`config.mk`:
```
export PLATFORM = asap7
export DESIGN_NAME = enemy_fire_arbiter
export DESIGN_NICKNAME = d
export VERILOG_FILES = /design/src/rtl/enemy_fire_arbiter.sv
export SDC_FILE = /design/constraint.sdc
export NUM_CORES = 1
export LEC_CHECK = 0
export ABC_AREA = 1
export BUFFER_PORTS_ARGS = -buffer_cell BUFx2_ASAP7_75t_R
export CAP_MARGIN = 20
export CORE_MARGIN = 1
export CORE_UTILIZATION = 53
export CORNER = TC
export DETAILED_ROUTE_END_ITERATION = 10
export PLACE_DENSITY = 0.82
export SLEW_MARGIN = 0
export SYNTH_ARGS = -nofsm -noshare
export SYNTH_HDL_FRONTEND = slang
export SYNTH_SLANG_ARGS = --single-unit
```
`constraint.sdc`:
```
# times in ps, capacitances in fF
create_clock -name dclk -period 400 [get_ports dclk]
set_clock_uncertainty 20 [all_clocks]
set_input_delay 20 -clock dclk [delete_from_list [all_inputs] [get_ports dclk]]
set_output_delay 20 -clock dclk [all_outputs]
set_load 1 [all_outputs]
```
`src/rtl/enemy_fire_arbiter.sv`:
```
// enemy_fire_arbiter: round-robin arbiter granting one shared enemy
// projectile to a requesting invader, then tracking its flight.
//
// Ports:
//   dclk        sole clock, rising edge
//   clr         asynchronous active-high reset
//   play        game running; 0 forces idle and clears the projectile
//   tick        one-cycle movement strobe
//   req         per-invader fire request (level), NREQ bits
//   enemy_x/y   packed invader coords, index i at [10i+9:10i]
//   player_x    player x (used for homing)
//   hit         projectile struck the player; retire now
//   grant       one-hot, one-cycle pulse to the winning invader
//   proj_x/y    shared projectile position; proj_y=0 means none
//   proj_active projectile in flight
//
// Build option: define ENEMY_FIRE_HOMING_EN to make the projectile
// drift one pixel per tick toward player_x.

module enemy_fire_arbiter #(
  parameter int NREQ     = 4,
  parameter int Y_MAX    = 480,
  parameter int COOLDOWN = 64
) (
  input  logic              dclk,
  input  logic              clr,
  input  logic              play,
  input  logic              tick,
  input  logic [NREQ-1:0]   req,
  input  logic [10*NREQ-1:0] enemy_x,
  input  logic [10*NREQ-1:0] enemy_y,
  input  logic [9:0]        player_x,
  input  logic              hit,
  output logic [NREQ-1:0]   grant,
  output logic [9:0]        proj_x,
  output logic [9:0]        proj_y,
  output logic              proj_active
);

  localparam int IW = (NREQ > 1) ? $clog2(NREQ) : 1;
  localparam logic [9:0] X_MAX = 10'd639;
  localparam logic [9:0] Y_TOP = 10'h3FF;
  localparam logic [9:0] Y_LIM = 10'(Y_MAX);
  // A zero cooldown still spends one cycle in COOLDOWN.
  localparam int CD_EFF = (COOLDOWN < 1) ? 1 : COOLDOWN;
  localparam logic [6:0] CD_LOAD = 7'(CD_EFF - 1);
  localparam logic [IW-1:0] LAST_RST = IW'(NREQ - 1);

  typedef enum logic [1:0] {
    S_IDLE   = 2'b00,
    S_LAUNCH = 2'b01,
    S_FLIGHT = 2'b10,
    S_COOL   = 2'b11
  } state_t;

  state_t state_q, state_d;

  logic [IW-1:0]   winner_q, winner_d;
  logic [IW-1:0]   last_q, last_d;
  logic [6:0]      cnt_q, cnt_d;
  logic [NREQ-1:0] grant_d;
  logic [9:0]      px_d, py_d;
  logic            act_d;

  logic [9:0]      ex [NREQ];
  logic [9:0]      ey [NREQ];
  logic [NREQ-1:0] elig;
  logic [IW-1:0]   pick;

  for (genvar i = 0; i < NREQ; i++) begin : g_unpack
    assign ex[i]   = enemy_x[10*i +: 10];
    assign ey[i]   = enemy_y[10*i +: 10];
    // y=0 marks an off-screen invader.
    assign elig[i] = req[i] && (ey[i] != 10'd0);
  end

  function automatic logic [9:0] clamp_x(
    input logic [9:0] v
  );
    return (v > X_MAX) ? X_MAX : v;
  endfunction

  // First eligible index after last, wrapping modulo NREQ.
  function automatic logic [IW-1:0] rr_pick(
    input logic [NREQ-1:0] m,
    input logic [IW-1:0]   last
  );
    logic [IW-1:0] p;
    logic          f;
    int            j;
    p = last;
    f = 1'b0;
    for (int k = 1; k <= NREQ; k++) begin
      j = (int'(last) + k) % NREQ;
      if (!f && m[j]) begin
        p = IW'(j);
        f = 1'b1;
      end
    end
    return p;
  endfunction

`ifdef ENEMY_FIRE_HOMING_EN
  // One pixel toward target; both ends clamped so
  // the step never leaves 0..639.
  function automatic logic [9:0] home_step(
    input logic [9:0] px,
    input logic [9:0] tx
  );
    logic [9:0] p;
    logic [9:0] t;
    p = clamp_x(px);
    t = clamp_x(tx);
    if (p < t) begin
      return p + 10'd1;
    end else if (p > t) begin
      return p - 10'd1;
    end
    return p;
  endfunction
`else
  logic unused_player_x;
  assign unused_player_x = ^player_x;
`endif

  assign pick = rr_pick(elig, last_q);

  always_ff @(posedge dclk or posedge clr) begin
    if (clr) begin
      state_q     <= S_IDLE;
      winner_q    <= '0;
      last_q      <= LAST_RST;
      cnt_q       <= '0;
      grant       <= '0;
      proj_x      <= '0;
      proj_y      <= '0;
      proj_active <= 1'b0;
    end else begin
      state_q     <= state_d;
      winner_q    <= winner_d;
      last_q      <= last_d;
      cnt_q       <= cnt_d;
      grant       <= grant_d;
      proj_x      <= px_d;
      proj_y      <= py_d;
      proj_active <= act_d;
    end
  end

  always_comb begin
    state_d  = state_q;
    winner_d = winner_q;
    last_d   = last_q;
    cnt_d    = cnt_q;
    grant_d  = '0;
    px_d     = proj_x;
    py_d     = proj_y;
    act_d    = proj_active;

    if (!play) begin
      state_d = S_IDLE;
      cnt_d   = '0;
      px_d    = '0;
      py_d    = '0;
      act_d   = 1'b0;
    end else begin
      unique case (state_q)
        S_IDLE: begin
          if (|elig) begin
            winner_d = pick;
            state_d  = S_LAUNCH;
          end
        end

        S_LAUNCH: begin
          grant_d = NREQ'(1) << winner_q;
          px_d    = clamp_x(ex[winner_q]);
          py_d    = ey[winner_q];
          act_d   = 1'b1;
          last_d  = winner_q;
          state_d = S_FLIGHT;
        end

        S_FLIGHT: begin
          // hit wins over a same-cycle tick.
          if (hit || (tick && proj_y >= Y_LIM)) begin
            state_d = S_COOL;
            cnt_d   = CD_LOAD;
            px_d    = '0;
            py_d    = '0;
            act_d   = 1'b0;
          end else if (tick) begin
            py_d = (proj_y == Y_TOP) ? proj_y
                                     : proj_y + 10'd1;
`ifdef ENEMY_FIRE_HOMING_EN
            px_d = home_step(proj_x, player_x);
`endif
          end
        end

        S_COOL: begin
          if (cnt_q == 7'd0) begin
            state_d = S_IDLE;
          end else begin
            cnt_d = cnt_q - 7'd1;
          end
        end

        default: begin
          state_d = S_IDLE;
        end
      endcase
    end
  end

endmodule

```
* Yosys cells after proc, flatten, opt, wreduce, memory -nomap -nowiden
Cells that the tools add are included.
Storage, ports and cells: logic and storage cells 116, memories 0, register bits 38, latch bits 0, bits in writable memories 0, ROM bits 0
Cells by class: shifts and indexed selects 1, multipliers 0, equal/unequal tests 12, add/subtract/negate cells 6, div/mod/pow operators 0, order comparisons 7, reduce and logical (&&, ||, !) cells 29, muxes and demuxes 48, bitwise gates (word level) 5
Operator list (count):
- $mux W10 | 11
- $bmux W10 S2 | 2
- $pmux W10 S2 | 2
- $reduce_bool A10 Y1 | 4
- $mux W7 | 3
- $lt A3 B4 Y1 const B | 4
- $mux W2 | 8
- $pmux W7 S2 | 1
- $mux W1 | 13
- $ne A3 B3 Y1 const B | 4
- $reduce_and A3 Y1 | 4
- $add A10 B1 Y10 const B | 1
- $eq A10 B10 Y1 const B | 1
- $ge A10 B9 Y1 const B | 1
- $gt A10 B10 Y1 const B | 1
- $bmux W1 S2 | 4
- $logic_and A1 B1 Y1 | 8
- $mux W4 | 2
- $ne A4 B4 Y1 const B | 2
- $pmux W2 S4 | 1
- $reduce_or A2 Y1 | 4
- $logic_not A7 Y1 | 1
- $sub A7 B1 Y7 const B | 1
- $ne A3 B1 Y1 const B | 2
- 14 further kinds | 23

* Logic depth before layout (Yosys ltp)
Gate-level depths: netlist of the first run.
depth after elaboration 16, depth in mapped cells 11, mapped depth without buffers 11

* Worst setup path before layout of the first run
Ideal clock, no wire load.
path kind reg-to-reg, start point reg cnt_q[0], end point reg cnt_q[0], required time 353.2 ps, arrival 273.9 ps, setup slack 79.3 ps, cell stages (with the launch flop) 10, path through DFFASRHQNx1 > NAND2x2 > NOR2x1 > AND3x1 > NAND2x1 > NOR2x1 > OA21x2 > NOR2x2 > NAND2x2 > OAI22x1
Between the ends: cells in the longest elaborated chain, start to end 4, elaborated cells on any way between the ends 7, classes of those cells 1 x add/sub; 1 x eq/ne; 3 x mux; 2 x reduce/logical
RTL lines:
- start, declared | line 60 | logic [6:0] cnt_q, cnt_d;
- start signal, assigned | line 142 | cnt_q <= cnt_d;
- $sub A7 B1 Y7 | line 205 | cnt_d = cnt_q - 7'd1;
- $mux W7 | line 202 | if (cnt_q == 7'd0) begin
- $pmux W7 S2 | line 167 | unique case (state_q)
- $mux W7 | line 160 | if (!play) begin
Parallel ways exist; a longest one is shown, timed or not. The select of a mux whose other input is x is not followed. A chain may end at the register's enable or synchronous reset.

* Worst setup path in the final report of the first run
start point reg winner_q[1], end point reg proj_x[0]
Between the ends: cells in the longest elaborated chain, start to end 8
RTL lines:
- start, declared | line 58 | logic [IW-1:0] winner_q, winner_d;
- start signal, assigned | line 140 | winner_q <= winner_d;
- $not A2 Y3 (implied by the code) (*) | line 177 | px_d = clamp_x(ex[winner_q]);
- $bmux W10 S2 (*) | line 177
- $mux W10 (implied by the code) (*) (2 in series) | line 177
- $gt A10 B10 Y1 | line 80 | return (v > X_MAX) ? X_MAX : v;
- $mux W10 (*) | line 80
- $pmux W10 S2 (*) | line 167
- $mux W10 (*) | line 160
- end signal, assigned | line 144 | proj_x <= px_d;
- end, declared | line 35 | output logic [9:0] proj_x,
Every way passes the cells marked *; elsewhere a longest branch is shown, timed or not. The select of a mux whose other input is x is not followed.

==> results of run 1 <==
[metal layers]
layer,vias up,share of wire [%],track usage [%]
M1,1686,-,-
M2,2345,34,23.6
M3,290,49,21.9
M4,90,9.8,2.48
M5,0,6.9,3.70
M6,0,0,0
M7,-,0,0
[state kept, by name, indices dropped and copies added, names as in the netlist]
name and count:
proj_x 10, winner_q 2, proj_active 1, cnt_q 7, last_q 2, state_q 2, grant 4, proj_y 10
[worst register-to-register path: cells and delay by family (launching register included)]
family | cells | stage delay, ps
and+or+nand+nor | 4 | 124
buffers and inverters | 3 | 71
AOI/OAI and AO/OA | 3 | 67
DFF | 1 | 84
[cell families after synthesis]
kind of cell | after synthesis
other cells | 1
buf+inv | 69
compound gates | 126
xor+xnor | 5
flops | 38
simple gates | 158
[stage by stage]
stage	total power [W]	hold WS, ps	cells
after floorplan	0.000531	26.9	434
after global placement	0.000607	37.3	612
after detailed placement	0.000612	37.7	612
after CTS	0.000727	0.211	661
after global routing	0.000760	0.176	662
final	0.000731	0.808	662
[worst max-delay path by stage]
stage                            from   endpoint  slack [ps]  cells past startpoint
after floorplan              cnt_q[0]   cnt_q[0]          79                      9
after global placement     state_q[0]  proj_x[4]          57                      9
after detailed placement   state_q[0]  proj_x[3]          55                      9
after CTS                 winner_q[1]  proj_x[0]          23                     10
after global routing      winner_q[1]  proj_x[2]          11                      9
final                     winner_q[1]  proj_x[0]          21                     10
[final cells by class]
type,count,share of cell area (%)
clock buffer,7,1.14
clock inverter,1,0.135
inverter,55,3.97
multi-input combinational,289,48.2
sequential,38,22.2
tap,70,3.14
tie,38,2.56
timing repair buffer,164,18.7
[timing repair]
item,in CTS,in global routing
endpoints found under the setup margin,0,0
endpoints found under the hold margin,39,1
hold buffers,41,1
[power groups by stage]
stage	Sequential, W	Combinational [W]	Clock (W)
after floorplan	0.000157	0.000374	0
after global placement	0.000160	0.000446	0
after detailed placement	0.000161	0.000451	0
after CTS	0.000158	0.000497	0.0000723
after global routing	0.000160	0.000524	0.0000763
final	0.000158	0.000501	0.0000719
[cells in the mapped netlist, types with 2 or more instances]
master,instances
INVx1,47
NAND2x1,46
NOR2x1,46
DFFASRHQNx1,38
OAI21x1,32
AO22x1,21
AND3x1,19
AOI21x1,17
AND2x2,16
AOI22x1,16
OA21x2,16
AO21x1,12
BUFx2,9
NAND2x2,9
NAND3x1,6
NOR2x2,5
OAI22x1,5
BUFx3,4
INVx2,4
INVx3,4
OR3x1,4
AND4x1,3
XOR2x2,3
AO221x1,2
AOI211x1,2
OR2x2,2
XNOR2x2,2
==> results.py, run 1 <==
metrics = {
    "placement": {
        "dpl.hpwl_um": 931,
        "gp_congestion": 0.581,
        "dp_slack_ps": 54.9,
        "port_buffers": 113,
        "dpl-instance-area_um2": 61.1,
    },
    "layout": {
        "areaGrowthSynthToFinish_pct": 31.0,
        "final_cell_mix": "BUFx2, INVx1, NOR2x1, NAND2x1",
        "drive_gt1_share_pct": 39.7,
        "utilization_pct": 71.6,
        "seqCellArea_um2": 14.4,
        "fillers": 489,
        "multi_input_area_um2": 31.3,
        "layout_commonest_cell": "BUFx2",
        "n_antenna_cell": 0,
        "stdcell_area_um2": 65.0,
        "final_nets": 690,
    },
    "clock_tree": {
        "clock_sinks": 38,
        "clk_pin_slew_worst_paths_ps": 37,
        "cts.repair.resized": 0,
        "numCtsBuffers": 5,
        "cts-htree-levels": 2,
        "cts_root_buf": "BUFx2",
        "tritoncts": "built",
        "clock_latency_ps": 54,
        "cts_max_path_buffers": 2,
        "postCtsSetupBuffers": 0,
    },
    "yosys": {
        "synth_area_leader_cell": "DFFASRHQNx1",
        "synth_comb_area_leader": "compound AO/OA/AOI/OAI gates",
        "synth_area_um2": 49.6,
        "ys_warn_count": 1,
        "synth_simple_gate_area_share_pct": 30.6,
        "synthTopCellsByArea": "DFFASRHQNx1, NAND2x1, NOR2x1",
        "synth_seq_area_share_pct": 29.0,
        "synth-async-reset-ratio_pct": 100,
        "synth-xor-area-share_pct": 1.62,
        "yosys.cell_types.count": 34,
        "syn_inst": 397,
        "synth_top_area_share_pct": 29.0,
        "synth_compound_area_share_pct": 30.9,
        "synth_fa_ha_area_share_pct": 0,
        "ys.flop_type": "DFFASRHQNx1",
        "synth-seq-cells": 38,
        "synth.avg_cell_area_um2": 0.125,
    },
    "setup_path": {
        "crit_chain": "INVx1, NOR2x1, AO21x1, AOI221x1, NAND2x1, NAND2x1, AND3x1, BUFx2, OAI21x1, BUFx2",
        "path_class": "reg2reg",
        "slowest_stage": "DFFASRHQNx1",
        "arrival_ps": 398,
        "critPathMaxStageDelay_ps": 84,
        "critPathBufInv": 3,
        "r2r_slack_ps": 21,
        "crit_family": "simple AND/OR/NAND/NOR gates",
        "r2r-start": "winner_q[1]",
        "ff2ff_path_depth": 10,
        "cp_max_fo": 14,
        "critPathLaunchType": "flip-flop",
        "r2r-end": "proj_x[0]",
        "crit_path_end_kind": "flip-flop",
        "worstPathRequired_ps": 419,
    },
    "min_path": {
        "hold_path.class": "in2reg",
        "hold_depth": 5,
        "hold_path_end": "proj_y[7]",
        "hp-start": "enemy_y[27]",
    },
    "pwr": {
        "clockPowerShare_pct": 9.8,
        "power.net_switching_w": 0.000343,
        "p_int_w": 0.000387,
        "netSwitchingFraction_pct": 47.0,
        "p_leak_nw": 46.3,
        "seq_power_share_pct": 21.6,
        "pwr_density_cell_nw_per_um2": 11200,
        "peakVddDrop_uv": 3730,
        "combPwrFrac_pct": 68.5,
    },
    "drt": {
        "wire_per_inst_um": 1.76,
        "drtAntennaViolNets": 0,
        "drc_errors": 0,
        "viasPerCell": 6.66,
        "dr.first_iter.drc_count": 69,
        "first_pass_iters": 3,
        "wl_um": 1170,
        "m2Wirelength_um": 396,
        "wl_m3_um": 574,
        "wl_m4_um": 114,
        "num_vias": 4411,
    },
    "timing": {
        "rsz0062_at_grt": "no",
        "period_share_pct": 94.8,
        "slew_headroom_pct": 46.5,
        "tns_ps": 0,
        "setup_viol": 0,
        "finalCriticalPeriod_ps": 379,
        "slew_viol_final": 0,
        "worst_pin_slew_ps": 171,
        "final-hold-violation-count": 0,
        "max_freq_ghz": 2.64,
        "fin_ws_ps": 20.8,
    },
    "grt": {
        "grt_pass1_vias": 4295,
        "grt.total_usage_pct": 10.6,
        "grt_pass1_wl_um": 1900,
        "overflow": 0,
        "grt_max_degree": 21,
    },
    "floorplan": {
        "ios": 124,
        "die-area_um2": 136,
        "start_util_pct": 54.6,
        "die_w_um": 11.7,
        "rows": 35,
        "die_y_um": 11.7,
        "core_um2": 90.8,
    },
    "run_status": {
        "status": "complete, no violations",
    },
    "flow_run": {
        "maxCapViolations": 0,
    },
}
No activity file was read; power rests on OpenSTA's default activity.
==> run 2: changes to the inputs <==
--- a/config.mk
+++ b/config.mk
@@ -13,6 +13,7 @@
 export CORNER = TC
 export DETAILED_ROUTE_END_ITERATION = 10
 export PLACE_DENSITY = 0.82
+export REMOVE_ABC_BUFFERS = 1
 export SLEW_MARGIN = 0
 export SYNTH_ARGS = -nofsm -noshare
 export SYNTH_HDL_FRONTEND = slang
==> run 2 against run 1 <==
  * First-iteration DRC count increased by 42%
  * Count of clock-buffer cells in the layout shrank 1
  * Flip-flop and latch count did not move
  * Via count about the same
  * Non-clock buffer count up 6
  * Core utilization up 0.39 points
  * Clock power is 13% lower
  * Largest cell class unchanged
  * Critical path depth fell by 1
==> results.py, run 2 (same netlist as run 1, synthesis figures left out) <==
metrics = {
    "run_status": {
        "status": "complete, no violations",
    },
    "timing": {
        "worst_pin_slew_ps": 147,
        "finalCriticalPeriod_ps": 388,
        "slew_viol_final": 0,
        "final-hold-violation-count": 0,
        "tns_ps": 0,
        "max_freq_ghz": 2.58,
        "fin_ws_ps": 12.2,
        "slew_headroom_pct": 54.0,
        "setup_viol": 0,
        "period_share_pct": 97.0,
        "rsz0062_at_grt": "no",
    },
    "flow_run": {
        "maxCapViolations": 0,
    },
    "drt": {
        "wl_um": 1220,
        "viasPerCell": 6.60,
        "drtAntennaViolNets": 0,
        "dr.first_iter.drc_count": 98,
        "wl_m4_um": 113,
        "num_vias": 4408,
        "wl_m3_um": 610,
        "first_pass_iters": 4,
        "wire_per_inst_um": 1.82,
        "m2Wirelength_um": 385,
        "drc_errors": 0,
    },
    "grt": {
        "grt_pass1_wl_um": 1960,
        "grt.total_usage_pct": 11.0,
        "grt_pass1_vias": 4430,
        "grt_max_degree": 24,
        "overflow": 0,
    },
    "placement": {
        "dp.cells": 611,
        "dp_slack_ps": 51.0,
        "dpl.hpwl_um": 948,
        "gp_congestion": 0.561,
        "port_buffers": 113,
    },
    "layout": {
        "largestRegisters": "proj_x (10), proj_y (10), cnt_q (7)",
        "drive_gt1_share_pct": 40.3,
        "final_cells": 668,
        "n_antenna_cell": 0,
        "areaGrowthSynthToFinish_pct": 31.7,
        "layout_commonest_cell": "BUFx2",
        "final_nets": 696,
        "final_cell_mix": "BUFx2, INVx1, NOR2x1, NAND2x1",
    },
    "pwr": {
        "combPwrFrac_pct": 70.0,
        "netSwitchingFraction_pct": 47.6,
        "power.net_switching_w": 0.000347,
        "clockPowerShare_pct": 8.6,
        "peakVddDrop_uv": 4230,
        "p_leak_nw": 46.7,
        "pwr_density_cell_nw_per_um2": 11200,
        "p_int_w": 0.000382,
        "seq_power_share_pct": 21.4,
    },
    "floorplan": {
        "die_y_um": 11.7,
        "die-area_um2": 136,
        "core_um2": 90.8,
        "start_util_pct": 54.6,
        "ios": 124,
        "rows": 35,
        "die_w_um": 11.7,
    },
    "clock_tree": {
        "cts_root_buf": "BUFx2",
        "clock_latency_ps": 55,
        "tritoncts": "built",
        "cts_max_path_buffers": 2,
        "clock_sinks": 38,
        "cts-htree-levels": 2,
        "clk_pin_slew_worst_paths_ps": 39,
        "cts.repair.resized": 0,
        "numCtsBuffers": 5,
    },
    "setup_path": {
        "crit_family": "simple AND/OR/NAND/NOR gates",
        "critPathMaxStageDelay_ps": 85,
        "crit_chain": "INVx1, NOR2x1, AOI211x1, NAND2x1, NAND2x1, AND3x1, BUFx2, OAI21x1, BUFx2",
        "arrival_ps": 408,
        "worstPathRequired_ps": 420,
        "critPathBufInv": 3,
        "path_class": "reg2reg",
        "crit_path_end_kind": "flip-flop",
        "cp_max_fo": 14,
        "critPathLaunchType": "flip-flop",
        "slowest_stage": "DFFASRHQNx1",
    },
    "min_path": {
        "hold_path.class": "in2reg",
    },
}
run 2: cell count changes in the layout (fill, tap and decap cells not counted):
cell,before,now
BUFx3,8,7
BUFx10,1,0
BUFx2,160,166
INVx4,1,0
INVx3,4,6
BUFx6f,1,2
run 2: final timing paths:
| kind | start | to | slack [ps] | cells after the start |
|---|---|---|---|---|
| hold reg to reg | cnt_q[6] | cnt_q[6] | 36 | 1 |
| min in group asynchronous | clr | cnt_q[3] | 7 | 4 |
| max in group asynchronous | clr | state_q[0] | 249 | 5 |
| setup / recovery | winner_q[1] | proj_x[6] | 12 | 9 |
| hold / removal | enemy_y[16] | proj_y[6] | 0.8 | 5 |
| setup reg to reg | winner_q[1] | proj_x[6] | 12 | 9 |
run 2: worst register-to-register path, stage delays in order (launching register included):
cell	delay, ps
DFFASRHQNx1	85
INVx1	28
NOR2x1	52
AOI211x1	52
NAND2x1	28
NAND2x1	29
AND3x1	26
BUFx2	19
OAI21x1	11
BUFx2	23
run 2: repair_timing:
action                     in CTS  in global routing
hold endpoints to repair       36                  3
hold buffers                   47                  1
setup endpoints to repair       0                  7
setup buffers                   0                  1
run 2: final cells by class:
cell class | instances | area (µm²)
clock buffers | 6 | 0.539
multi-input cells | 289 | 31.3
fillers | 500 | 25.5
tie cells | 38 | 1.66
clock inverters | 2 | 0.146
flip-flops and latches | 38 | 14.4
repair buffers | 170 | 12.6
inverters | 55 | 2.58
well taps | 70 | 2.04
run 2: through the flow:
stage / hold WS [ps] / total power (W) / area (µm²) / util [%]
floorplan: 2.33 / 0.000516 / 50.0 / -
global placement: 37.1 / 0.000602 / 61.0 / 67.2
detailed placement: 38.1 / 0.000609 / 61.0 / 67.2
CTS: 0.0870 / 0.000718 / 65.1 / 71.7
global route: 0.408 / 0.000756 / 65.3 / 71.9
finish: 0.842 / 0.000729 / 65.3 / 71.9
run 2: power groups by stage:
stage	Combinational [W]	Sequential, W	Clock (W)
after global routing	0.000532	0.000158	0.0000659
after global placement	0.000442	0.000160	0
after floorplan	0.000353	0.000164	0
final	0.000510	0.000156	0.0000628
after detailed placement	0.000448	0.000161	0
after CTS	0.000498	0.000158	0.0000627
run 2: per-layer routing:
layer  global-route usage [%]  vias up  share of wire (%)
M7                          0        -                  0
M6                          0        0                  0
M5                       5.11        0                8.6
M4                       2.51      104                9.3
M3                       23.3      326                 50
M2                       22.3     2280                 32
M1                          -     1698                  -
==> run 3: changes to the inputs <==
--- a/config.mk
+++ b/config.mk
@@ -5,14 +5,13 @@
 export SDC_FILE = /design/constraint.sdc
 export NUM_CORES = 1
 export LEC_CHECK = 0
-export ABC_AREA = 1
 export BUFFER_PORTS_ARGS = -buffer_cell BUFx2_ASAP7_75t_R
 export CAP_MARGIN = 20
-export CORE_MARGIN = 1
-export CORE_UTILIZATION = 53
+export CORE_MARGIN = 1.2
+export CORE_UTILIZATION = 52
 export CORNER = TC
 export DETAILED_ROUTE_END_ITERATION = 10
-export PLACE_DENSITY = 0.82
+export PLACE_DENSITY = 0.81
 export REMOVE_ABC_BUFFERS = 1
 export SLEW_MARGIN = 0
 export SYNTH_ARGS = -nofsm -noshare
==> run 3 against run 2 <==
  * Die area is 3.7% higher
  * Power shrank 7.8%
  * Critical path depth shrank 3
  * Global-route usage decreased by 1.2 points
  * Critical endpoint is now proj_y[8]
  * Largest cell class unchanged
==> results.py, run 3 <==
metrics = {
    "pwr": {
        "pwr_density_cell_nw_per_um2": 11200,
        "peakVddDrop_uv": 4450,
        "p_leak_nw": 40.5,
        "power_w": 0.000672,
    },
    "drt": {
        "first_pass_iters": 4,
        "m2Wirelength_um": 367,
        "drc_errors": 0,
        "num_vias": 4212,
        "wl_um": 1140,
        "wl_m3_um": 535,
        "dr.first_iter.drc_count": 84,
        "drtAntennaViolNets": 0,
        "wl_m4_um": 167,
        "viasPerCell": 6.75,
        "wire_per_inst_um": 1.82,
    },
    "setup_path": {
        "r2r-end": "proj_y[8]",
        "worstPathRequired_ps": 413,
        "ff2ff_path_depth": 6,
        "crit_path_end_kind": "flip-flop",
        "arrival_ps": 359,
        "critPathLaunchType": "flip-flop",
        "r2r-start": "state_q[1]",
        "slowest_stage": "DFFASRHQNx1",
        "crit_chain": "INVx1, AND2x2, NAND3x1, OA33x2, BUFx2, OAI22x1",
        "r2r_slack_ps": 55,
        "endpoint": "proj_y[8]",
        "cp_max_fo": 16,
        "critPathMaxStageDelay_ps": 85,
        "path_class": "reg2reg",
        "crit_start": "state_q[1]",
    },
    "grt": {
        "grt_pass1_wl_um": 1790,
        "grt_pass1_vias": 3955,
        "grt.total_usage_pct": 9.73,
        "use_m4_pct": 4.66,
        "grt.busiest_layer": "M2",
        "m2_usage_pct": 20.8,
        "grt_max_degree": 68,
        "overflow": 0,
        "use_m3_pct": 19.1,
    },
    "layout": {
        "seqCellArea_um2": 14.4,
        "drive_gt1_share_pct": 43.7,
        "multi_input_area_um2": 27.0,
        "largestRegisters": "proj_x (10), proj_y (10), cnt_q (7)",
        "fillers": 470,
        "areaGrowthSynthToFinish_pct": 28.2,
        "final_cell_mix": "BUFx2, INVx1, OA211x2",
        "final_nets": 654,
        "n_antenna_cell": 0,
        "layout_commonest_cell": "BUFx2",
    },
    "yosys": {
        "synth-seq-cells": 38,
        "synth_area_leader_cell": "DFFASRHQNx1",
        "synth_most_common_cell": "INVx1",
        "yosys.cell_types.count": 33,
        "ys_top_cells_by_count": "INVx1, OA211x2, NAND2x1",
        "ys.flop_type": "DFFASRHQNx1",
        "synth.avg_cell_area_um2": 0.119,
        "synth_top_area_share_pct": 30.8,
        "syn_inst": 392,
        "synthTopCellsByArea": "DFFASRHQNx1, OA211x2, NAND2x1",
        "synth_seq_area_share_pct": 30.8,
        "synth-async-reset-ratio_pct": 100,
        "ys_warn_count": 1,
        "synth_area_um2": 46.8,
    },
    "timing": {
        "final-hold-violation-count": 0,
        "rsz0062_at_grt": "no",
        "worst_pin_slew_ps": 192,
        "tns_ps": 0,
        "slew_headroom_pct": 39.9,
        "setup_viol": 0,
        "max_freq_ghz": 2.90,
        "finalCriticalPeriod_ps": 345,
        "slew_viol_final": 0,
        "period_share_pct": 86.3,
    },
    "min_path": {
        "hold_path.class": "in2reg",
    },
    "clock_tree": {
        "clk_pin_slew_worst_paths_ps": 35,
        "postCtsSetupBuffers": 0,
        "cts_max_path_buffers": 2,
        "clock_sinks": 38,
        "tritoncts": "built",
        "cts_root_buf": "BUFx2",
        "numCtsBuffers": 5,
        "cts-htree-levels": 2,
        "clock_latency_ps": 54,
    },
    "placement": {
        "gp_congestion": 0.558,
        "dpl.hpwl_um": 895,
        "port_buffers": 113,
    },
    "floorplan": {
        "start_util_pct": 54.3,
        "rows": 34,
        "ios": 124,
        "core_um2": 86.3,
        "die-area_um2": 141,
        "die_w_um": 11.9,
        "die_y_um": 11.9,
    },
    "flow_run": {
        "maxCapViolations": 0,
    },
    "run_status": {
        "status": "complete, no violations",
    },
}
-- run 3: how the worst min path moves through the flow --
stage / start / endpoint / cells after the start
2_1_floorplan: play / cnt_q[0] / 1
3_3_place_gp: proj_x[8] / proj_x[8] / 1
3_5_place_dp: proj_x[7] / proj_x[7] / 1
4_1_cts: enemy_y[39] / proj_y[9] / 5
5_1_grt: enemy_y[6] / proj_y[6] / 5
6_report: enemy_y[35] / proj_y[5] / 5
-- run 3: worst max-delay path, delay by kind of cell (launching register included) --
kind,cells,cell delay [ps]
compound gates,2,67
buf+inv,2,58
simple gates,2,94
flops,1,85
-- run 3: area by class of cell --
class                      count  share of cell area, %
multi-input combinational    247                   45.1
sequential                    38                   24.0
timing repair buffer         140                   17.3
inverter                      85                   6.19
tap                           68                   3.30
tie                           38                   2.77
clock buffer                   8                   1.36
-- run 3: timing repair --
action	4_1_cts	5_1_grt
hold buffers	9	13
gates resized for setup	0	0
hold endpoints to repair	28	8
-- run 3: logic make-up after synthesis --
family          count (synthesis)  synth area share, %
buf+inv                       106                 11.4
simple gates                  128                 25.7
compound gates                118                 31.7
flops                          38                 30.8
other cells                     1               0.0934
xor+xnor                        1                0.342
-- run 3: report_power, final --
group | internal, W | total (W) | leakage [nW] | switching (W)
Clock | 0.0000339 | 0.0000702 | 0.955 | 0.0000363
Combinational | 0.000226 | 0.000437 | 33.6 | 0.000211
Sequential | 0.000132 | 0.000165 | 5.93 | 0.0000331
Total | 0.000392 | 0.000672 | 40.5 | 0.000281
-- run 3: per-layer routing --
layer / share of wire [%] / vias to the layer above
M7: 0 / -
M6: 0 / 0
M3: 47 / 322
M4: 15 / 60
M5: 5.7 / 0
M1: - / 1657
M2: 32 / 2173
-- run 3: per-stage QoR --
| stage | setup slack [ps] | instance area (µm²) | utilization, % | hold slack [ps] | std cells |
|---|---|---|---|---|---|
| after floorplan | -135 | 46.8 | - | 1.63 | 408 |
| after global placement | 74.5 | 57.6 | 66.8 | 36.9 | 594 |
| after detailed placement | 74.0 | 57.6 | 66.8 | 37.6 | 594 |
| final | 54.7 | 60.0 | 69.6 | 0.738 | 624 |
| after global routing | 47.4 | 60.0 | 69.6 | 0.502 | 624 |
| after CTS | 58.6 | 59.1 | 68.5 | 0.000847 | 611 |
